## src/rtl/pipelined_cla_adder.sv

```systemverilog
// Two-stage pipelined carry-lookahead adder with valid/ready handshake and an
// optional approximate mode that cuts carries into the lowest block boundaries.
module pipelined_cla_adder #(
   parameter int unsigned WIDTH         = 16,
   parameter int unsigned BLOCK         = 4,
   parameter int unsigned APPROX_BLOCKS = 1
) (
   input  logic                     clk,
   input  logic                     rst_n,
   input  logic                     in_valid,
   output logic                     in_ready,
   input  logic [WIDTH-1:0]         a,
   input  logic [WIDTH-1:0]         b,
   input  logic                     cin,
   input  logic                     approx_en,
   output logic                     out_valid,
   input  logic                     out_ready,
   output logic [WIDTH-1:0]         sum,
   output logic                     cout,
   output logic [WIDTH/BLOCK-1:0]   blk_p,
   output logic [WIDTH/BLOCK-1:0]   blk_g
);

   localparam int unsigned N = WIDTH / BLOCK;

   logic             rdy_q;
   logic             s1_valid_q, s2_valid_q;
   logic             s1_adv, s2_adv, accept;

   logic [WIDTH-1:0] p_d, g_d, p_q, g_q;
   logic [N-1:0]     bp_d, bg_d, bp_q, bg_q;
   logic             cin_q, apx_q;

   logic [N:0]       c;
   logic [WIDTH-1:0] sum_d, sum_q;
   logic             cout_q;
   logic [N-1:0]     blk_p_q, blk_g_q;

   assign s2_adv    = !s2_valid_q || out_ready;
   assign s1_adv    = !s1_valid_q || s2_adv;
   assign in_ready  = rdy_q && s1_adv;
   assign accept    = in_valid && in_ready;
   assign out_valid = s2_valid_q;
   assign sum       = sum_q;
   assign cout      = cout_q;
   assign blk_p     = blk_p_q;
   assign blk_g     = blk_g_q;

   // Stage 1: bit and group propagate/generate.
   always_comb begin
      logic gp, gg;
      p_d  = a ^ b;
      g_d  = a & b;
      bp_d = '0;
      bg_d = '0;
      for (int unsigned k = 0; k < N; k++) begin
         gp = 1'b1;
         gg = 1'b0;
         for (int unsigned i = 0; i < BLOCK; i++) begin
            gg = g_d[k*BLOCK+i] | (p_d[k*BLOCK+i] & gg);
            gp = gp & p_d[k*BLOCK+i];
         end
         bp_d[k] = gp;
         bg_d[k] = gg;
      end
   end

   // Stage 2 block carries as flat sum-of-products. In approx mode the product
   // terms reaching below the cut are dropped, which equals substituting the
   // forced-zero carry at boundary APPROX_BLOCKS.
   always_comb begin
      logic acc, prod, cut;
      c    = '0;
      c[0] = cin_q;
      cut  = apx_q && (APPROX_BLOCKS > 0);
      for (int unsigned k = 0; k < N; k++) begin
         acc = 1'b0;
         if (!cut) begin
            prod = cin_q;
            for (int unsigned m = 0; m <= k; m++) prod = prod & bp_q[m];
            acc = acc | prod;
         end
         for (int unsigned j = 0; j <= k; j++) begin
            if (!cut || j >= APPROX_BLOCKS) begin
               prod = bg_q[j];
               for (int unsigned m = j + 1; m <= k; m++) prod = prod & bp_q[m];
               acc = acc | prod;
            end
         end
         c[k+1] = (cut && (k + 1 <= APPROX_BLOCKS)) ? 1'b0 : acc;
      end
   end

   // In-block carries, flat from the block carry-in.
   always_comb begin
      logic acc, prod;
      sum_d = '0;
      for (int unsigned k = 0; k < N; k++) begin
         for (int unsigned i = 0; i < BLOCK; i++) begin
            acc = c[k];
            for (int unsigned m = 0; m < i; m++) acc = acc & p_q[k*BLOCK+m];
            for (int unsigned j = 0; j < i; j++) begin
               prod = g_q[k*BLOCK+j];
               for (int unsigned m = j + 1; m < i; m++) prod = prod & p_q[k*BLOCK+m];
               acc = acc | prod;
            end
            sum_d[k*BLOCK+i] = p_q[k*BLOCK+i] ^ acc;
         end
      end
   end

   always_ff @(posedge clk or negedge rst_n) begin
      if (!rst_n) begin
         rdy_q      <= 1'b0;
         s1_valid_q <= 1'b0;
         s2_valid_q <= 1'b0;
         p_q        <= '0;
         g_q        <= '0;
         bp_q       <= '0;
         bg_q       <= '0;
         cin_q      <= 1'b0;
         apx_q      <= 1'b0;
         sum_q      <= '0;
         cout_q     <= 1'b0;
         blk_p_q    <= '0;
         blk_g_q    <= '0;
      end else begin
         rdy_q <= 1'b1;
         if (s1_adv) begin
            s1_valid_q <= accept;
            if (accept) begin
               p_q   <= p_d;
               g_q   <= g_d;
               bp_q  <= bp_d;
               bg_q  <= bg_d;
               cin_q <= cin;
               apx_q <= approx_en;
            end
         end
         if (s2_adv) begin
            s2_valid_q <= s1_valid_q;
            if (s1_valid_q) begin
               sum_q   <= sum_d;
               cout_q  <= c[N];
               blk_p_q <= bp_q;
               blk_g_q <= bg_q;
            end
         end
      end
   end

endmodule

```

## config.mk

```make
export PLATFORM = asap7
export DESIGN_NAME = pipelined_cla_adder
export DESIGN_NICKNAME = d
export VERILOG_FILES = /design/src/rtl/pipelined_cla_adder.sv
export SDC_FILE = /design/constraint.sdc
export NUM_CORES = 1
export LEC_CHECK = 0
export BUFFER_PORTS_ARGS = -buffer_cell BUFx4_ASAP7_75t_R
export CORE_MARGIN = 1
export CORE_UTILIZATION = 60
export CORNER = BC
export CTS_CLUSTER_DIAMETER = 15
export DETAILED_ROUTE_END_ITERATION = 7
export PLACE_DENSITY = 0.88
export SLEW_MARGIN = 20
export SYNTH_ARGS = -nofsm -noshare
export SYNTH_HDL_FRONTEND = slang
export SYNTH_SLANG_ARGS = --single-unit
```

## constraint.sdc

```tcl
# times in ps, capacitances in fF
create_clock -name clk -period 380 [get_ports clk]
set_input_delay 76 -clock clk [delete_from_list [all_inputs] [get_ports clk]]
set_output_delay 76 -clock clk [all_outputs]
set_load 2 [all_outputs]
```

Yosys cells after proc, flatten, opt, wreduce, memory -nomap -nowiden
Index checks and enable logic that the tools add are counted.

Input port bits: 38. Output and inout bits: 27. Register bits after elaboration: 69. Bits in writable memories: 0. Latch bits: 0. Logic and storage cells: 151. Memory bits (read-only): 0. Memories: 0.

Bitwise operators: 122. Shifts and indexed selects: 0. Add/sub/neg operators: 0. Reductions and logical operators: 8. Multiply operators: 0. Muxes and demuxes: 8. Div/mod/pow operators: 0. Order comparisons: 0. Equal/unequal tests: 0.

Operators by type and width (number): $and A1 B1 Y1 (58); $or A1 B1 Y1 (46); $and A16 B16 Y16 (1); $xor A1 B1 Y1 (16); $xor A16 B16 Y16 (1); $mux W1 (8); $reduce_and A2 Y1 (2); $logic_and A1 B1 Y1 (2); $logic_not A1 Y1 (2); $logic_or A1 B1 Y1 (2).

Depth between registers and ports, before layout
Gate-level depths: netlist of the first run.

Word-level depth: 15. Mapped depth: 6. Depth with buffers taken out: 5.

Worst setup path after synthesis of the first run
Ideal clock, no wire load.

Kind: input to output. From: input out_ready. To: output in_ready. Path buffers: 0. Required time: 304.0 ps. Cell stages on the path: 2. Data arrival time: 120.2 ps. Path slack: 183.8 ps. Cells stage by stage: OR3x1 AND2x4.

Cells in the longest elaborated chain, start to end: 3.

Ends and longest elaborated chain: start, declared (RTL line 17) `input logic out_ready,`; $logic_or A1 B1 Y1 (RTL line 39) `assign s2_adv = !s2_valid_q || out_ready;`; $logic_or A1 B1 Y1 (RTL line 40) `assign s1_adv = !s1_valid_q || s2_adv;`; $logic_and A1 B1 Y1 (RTL line 41) `assign in_ready = rdy_q && s1_adv;`; end, declared (RTL line 11) `output logic in_ready,`.

Every way passes these cells.

Worst setup path after layout of the first run
From: register s1_valid_q. To: output in_ready.

Cells in the longest elaborated chain, start to end: 3.

Ends and longest elaborated chain: start, declared (RTL line 27) `logic s1_valid_q, s2_valid_q;`; start signal, assigned (RTL line 130) `s1_valid_q <= accept;`; $logic_not A1 Y1 (RTL line 40); $logic_or A1 B1 Y1 (RTL line 40); $logic_and A1 B1 Y1 (RTL line 41).

Every way passes these cells.

==> impl_results.md, run 1 <==
- Outcome: complete, no violations
- IO Count: 65
- Slew Limit Fails: 0
- CTS tree: done
- Final setup fails: 0
- Delay of the slowest critical-path stage: 60 ps
- Number of max-cap violations: 0
- # Post-CTS Setup Buffers: 0
- Vias in the first global route: 3170
- Detail Placement HPWL: 659 um
- Arr. time, crit path: 177 ps
- Critical-path top delay cell: DFFASRHQNx1
- Period Utilization, post-route: 66.5%
- Synth cell types: 31
- Vias post-DR: 3369
- Worst hold path type: in -> reg
- Simple-gate area share of the yosys netlist: 15.4%
- Synthesized flop and latch total: 66
- PwrDens: 14100 nW/um^2
- Peak Freq: ~4.0 GHz
- FP Rows: 33
- Global route overflow: 0
- Largest net degree at the start of global routing: 67
- Critical Path RT: 304 ps
- Area growth syn-to-layout: 23.4%
- Count of hold buffers inserted by post-cts repair: 0
- Worst VDD drop: 4460 uV
- Adder-cell share of the synthesized area: ~2.8%
- Gr usage total: 9.05%
- Gpl congestion: 0.551
- Syn_area_per_cell: 0.156 um^2
- Final min period: 253 ps
- Gate Count Post-Synth: 328
- Final Hold Vio Count: 0
- Final worst slack: 127 ps
- R2R cell count: 5
- Syn. warnings: 1
- Yosys top cell area share: 49.0%
- Reg-to-Reg Start: out_valid
- Ranking of synthesized cells by area: DFFASRHQNx1, OA21x2, XNOR2x2
- RSZ-0062 raised after global routing: no
- Full die area: 126 um^2
- CTS clk-pin slew, worst paths: 25 ps
- PortBufs: 64
- First-pass GRT wire length: between 1000 and 1500 um
- Clock Path Buffers: 2
- Largest family of logic cells by synthesized area: compound AO/OA/AOI/OAI gates
- Worst-path cell chain: OR3x1 > AND2x4 > BUFx4
- Leakage power: 33.4 nW
- Final nets: 497
- H-tree lvl count: 3
- Core footprint: 81.8 um^2
- Post-synth top area cell: DFFASRHQNx1
- WHS Endpoint: out_valid
- Least-Margin Pin Slew: 146 ps
- Drt total wl: just under 900 um
- Wirelength per Cell: 1.64 um
- Crit path max fanout: 6
- Worst skew pair latency: 46 ps
- Min-Delay Path Depth: 2
- Antenna Nets Post-Route: 0
- DR vias/cell: 6.36
- DR pass1 iterations: 4
- Final setup TNS: 0 ps
- Layout Skew: 4.00 ps
- Reg2Reg Setup Slack: between 150 and 200 ps
- ANT cells: 0
- XOR/XNOR share of the synthesized area: 8.82%
- R2r endpoint: sum[15]
- WP buf/inv: 1
- Cell family with most CP delay: flip-flops
- Hold Startpoint: out_ready
- Max-slew headroom: 54.4%
- Area fraction in compound gates after synthesis: 18.5%
- Post_cts resized: 0
- Final hold slack: 38.7 ps
- Die W: about 11 um
- Worst slack at placement: 124 ps
- Clock Sinks: 66
- Setup CP Type: reg -> out
- Ratio of cells with drive above 1 in the final layout: 41.8%
- Initial core utilization: between 60% and 70%
- Initial DRC count: 124
- Area of the mapped netlist: 51.1 um^2
- Chip height: 11.2 um
- DRC errors left: 0
- Crit path launch type: flip-flop
- Number of fillers in the final layout: slightly below 400
- Crit. End Element: primary output
- CTS Buf Count: 9
- Root buffer cell: BUFx2
- Seq/Total Area, Yosys: approximately half
[worst register-to-register path: cells and delay by family (launching register included)]
family | cells | stage delay (ps)
AND/OR/NAND/NOR | 4 | 148
flip-flops | 1 | 55
AO/OA/AOI/OAI | 1 | 10
[state kept, by name, indices dropped and copies added (netlist names), 4 cells and up]
name / flops
p_q: 16
blk_g: 4
bp_q: 4
g_q: 12
blk_p: 4
bg_q: 4
sum: 16
[power by group]
group          internal (mW)  switching, mW
Combinational          0.207          0.142
Sequential             0.315         0.0506
Clock                 0.0782         0.0950
[synthesized netlist by cell type]
cell and instances:
MAJx2 11, AOI21x1 19, AND4x1 1, AND3x1 14, DFFASRHQNx1 66, XNOR2x2 18
NOR2x1 7, XOR2x2 9, INVx1 37, OA21x2 39, OA31x2 3, OR3x4 1
BUFx6f 2, XOR2x1 1, AND2x2 21, NAND2x1 23, OA211x2 1, BUFx3 3
AND4x2 1, AO21x1 16, OAI21x1 8, NAND2x2 1, OR4x1 2, OR2x2 5
TIEHIx1 1, AO22x2 1, BUFx4f 1, OR3x1 5, AND2x4 1, BUFx2 6
OR5x1 4
[logic make-up (layout without fill, tap and decap cells)]
kind of cell / Yosys count / in the layout
AO/OA/AOI/OAI: 87 / 87
XOR/XNOR: 28 / 28
adder cells (fa/ha/maj): 11 / 11
buffers and inverters: 49 / 119
flip-flops: 66 / 66
other: 1 / 67
AND/OR/NAND/NOR: 86 / 86
[area by class of cell]
class	count	area (um^2)	area share [%]
sequential	66	25.0	39.7
multi-input combinational	212	23.3	36.9
timing repair buffer	66	6.71	10.6
tie	67	2.93	4.65
tap	66	1.92	3.06
inverter	37	1.62	2.57
clock buffer	13	1.27	2.01
clock inverter	3	0.248	0.394
[per-layer routing]
metal / vias up / global-route usage (%) / wire, um
M1: 1274 / - / -
M5: 0 / 3.62 / 45
M6: 0 / 0 / 0
M2: 1839 / 18.6 / 278
M3: 211 / 18.9 / 456
M7: - / 0 / 0
M4: 45 / 3.20 / 87
[stage by stage]
step | total power, mW | instance area, um^2 | utilization [%] | instances
after detailed placement | 0.724 | 61.5 | 75.2 | 514
final | 0.889 | 63.0 | 77.0 | 530
after global placement | 0.718 | 61.5 | 75.2 | 514
after floorplan | 0.610 | 53.9 | - | 394
after global routing | 0.917 | 63.0 | 77.0 | 530
after CTS | 0.892 | 63.0 | 77.0 | 530
[how the worst max path moves through the flow]
stage / depth (start not counted) / slack [ps] / from / to
5_1_grt: 3 / 120 / s1_valid_q / in_ready
2_1_floorplan: 2 / 184 / out_ready / in_ready
3_3_place_gp: 6 / 128 / out_ready / sum[15]
6_report: 3 / 127 / s1_valid_q / in_ready
3_5_place_dp: 6 / 124 / out_ready / sum[15]
4_1_cts: 3 / 126 / s1_valid_q / in_ready
[layout by cell type (no fill, tap or decap), types with 2 or more instances in the layout]
| cell type | instances |
|---|---|
| TIEHIx1 | 67 |
| DFFASRHQNx1 | 66 |
| BUFx4 | 64 |
| OA21x2 | 39 |
| INVx1 | 37 |
| NAND2x1 | 23 |
| AND2x2 | 21 |
| AOI21x1 | 19 |
| XNOR2x2 | 18 |
| AO21x1 | 16 |
| AND3x1 | 14 |
| MAJx2 | 11 |
| BUFx2 | 11 |
| XOR2x2 | 9 |
| OAI21x1 | 8 |
| NOR2x1 | 7 |
| OR3x1 | 5 |
| OR2x2 | 5 |
| OR5x1 | 4 |
| OA31x2 | 3 |
| OR4x1 | 2 |
| BUFx12 | 2 |
| INVx4 | 2 |
| BUFx3 | 2 |
Power figures use the tool's default switching activity.
==> run 2: changes to the inputs <==
- CORE_UTILIZATION: 60 -> 57
- PLACE_DENSITY: 0.88 -> 0.85
- clock period: 380 -> 240 ps (I/O delays scaled with it)
==> run 2 against run 1 <==
Register-to-register slack lost 110 ps. Design area is 1.2% higher. Power is 62% higher. Die area increased by 4.3%. Non-clock buffer count up 5.
==> impl_results.md, run 2 (same netlist as run 1, synthesis figures left out) <==
- Worst-path cell chain: OR3x1 > AND2x4 > BUFx4
- Full die area: 131 um^2
- Max-slew headroom: 55.4%
- Reg2Reg Setup Slack: 42 ps
- Vias in the first global route: 3236
- Arr. time, crit path: 178 ps
- # Post-CTS Setup Buffers: 0
- Area growth syn-to-layout: 24.9%
- Commonest non-fill, non-tap cell in the layout: TIEHIx1
- Clock Sinks: 66
- Final Hold Vio Count: 0
- First-pass GRT wire length: 1440 um
- ANT cells: 0
- DR vias/cell: 6.12
- Number of max-cap violations: 0
- Least-Margin Pin Slew: 143 ps
- Final core utilization: between 70 and 80%
- Root buffer cell: BUFx2
- Setup CP Type: reg -> out
- Cell family with most CP delay: flip-flops
- Worst VDD drop: about 6700 uV
- Wirelength per Cell: between 1.5 and 2 um
- Commonest non-fill, non-tap cells in the layout: TIEHIx1, DFFASRHQNx1, BUFx4
- PortBufs: 64
- Routed wl M3: 420 um
- Final nets: 502
- Initial DRC count: between 70 and 80
- CTS Buf Count: 9
- H-tree lvl count: 3
- Global route overflow: 0
- Leakage power: 34.1 nW
- PwrDens: 22600 nW/um^2
- Slew Limit Fails: 0
- Worst skew pair latency: approximately 45 ps
- Crit path max fanout: 6
- Period Utilization, post-route: 94.0%
- Chip height: 11.5 um
- Final setup fails: 0
- Post_cts resized: 0
- CTS clk-pin slew, worst paths: 24 ps
- Crit path launch type: flip-flop
- Outcome: complete, no violations
- Gpl congestion: 0.566
- Antenna Nets Post-Route: 0
- Placed Area: 62.0 um^2
- Worst hold path type: in -> reg
- DRC errors left: 0
- FP Rows: 34
- Gr usage total: 8.31%
- Final hold slack: 11.0 ps
- CTS tree: done
- Final min period: about 230 ps
- Layout Cells excl Fill: between 500 and 600
- Critical-path top delay cell: DFFASRHQNx1
- Die W: roughly 11 um
- Fin area: around 64 um^2
- Power Total: about 1.4 mW
- Vias post-DR: 3285
- IO Count: 65
- DR WL M4: roughly 80 um
- Critical Path RT: roughly 190 ps
- DRT M2 WL: 306 um
- Count of hold buffers inserted by post-cts repair: 0
- Worst slack at placement: between 40 and 50 ps
- Crit. End Element: primary output
- Cells after DPL: 521
- Drt total wl: 847 um
- Delay of the slowest critical-path stage: 60 ps
- Final worst slack: 14.3 ps
- Final setup TNS: 0 ps
- Layout Skew: 3.73 ps
- DR pass1 iterations: 4
- Clock Path Buffers: 2
- WP buf/inv: 1
- Initial core utilization: 59.2%
- Number of fillers in the final layout: roughly 460
- RSZ-0062 raised after global routing: no
- Detail Placement HPWL: 656 um
- Ratio of cells with drive above 1 in the final layout: 42.4%
- Peak Freq: 4.43 GHz
- Largest net degree at the start of global routing: 67
- Core footprint: 86.3 um^2
## run 2: changes by cell type in the layout (fill, tap and decap cells not counted), sizes merged
| cell | change |
|---|---|
| BUF | +8 |
| INV | -3 |
## run 2: path summary, 6_finish.rpt
| kind | from | end | cells past startpoint |
|---|---|---|---|
| min | out_ready | out_valid | 2 |
| max | s1_valid_q | in_ready | 3 |
| max in group asynchronous | rst_n | p_q[14] | 1 |
| max reg2reg | s1_valid_q | bp_q[2] | 6 |
| min in group asynchronous | rst_n | blk_g[2] | 1 |
| min reg2reg | cout | cout | 1 |
## run 2: layout make-up
type	count	area [um^2]	area share, %
flip-flops and latches	66	25.0	39.2
well taps	68	1.98	3.11
multi-input cells	212	23.3	36.5
clock buffers	16	1.79	2.81
inverters	37	1.62	2.54
tie cells	67	2.93	4.60
repair buffers	71	7.14	11.2
## run 2: layer usage
layer / track usage, % / vias to the layer above / part of all wire [%]
M1: - / 1284 / -
M4: 2.74 / 47 / 9.2
M6: 0 / 0 / 0
M3: 16.6 / 160 / 50
M5: 3.79 / 0 / 5.0
M7: 0 / - / 0
M2: 17.8 / 1794 / 36
## run 2: report_power, final
| group | internal (mW) | total [mW] | switching, mW | leakage, nW |
|---|---|---|---|---|
| clock network | 0.172 | 0.314 | 0.142 | 1.39 |
| logic | 0.330 | 0.551 | 0.221 | 24.9 |
| registers | 0.499 | 0.579 | 0.0792 | 7.80 |
## run 2: worst reg2reg max path, stage delays in order, from the launching register on
cell and delay, ps:
DFFASRHQNx1 59, OR3x1 24, AND2x4 19, NAND2x2 6, BUFx3 24, OR5x1 45
OAI21x1 7
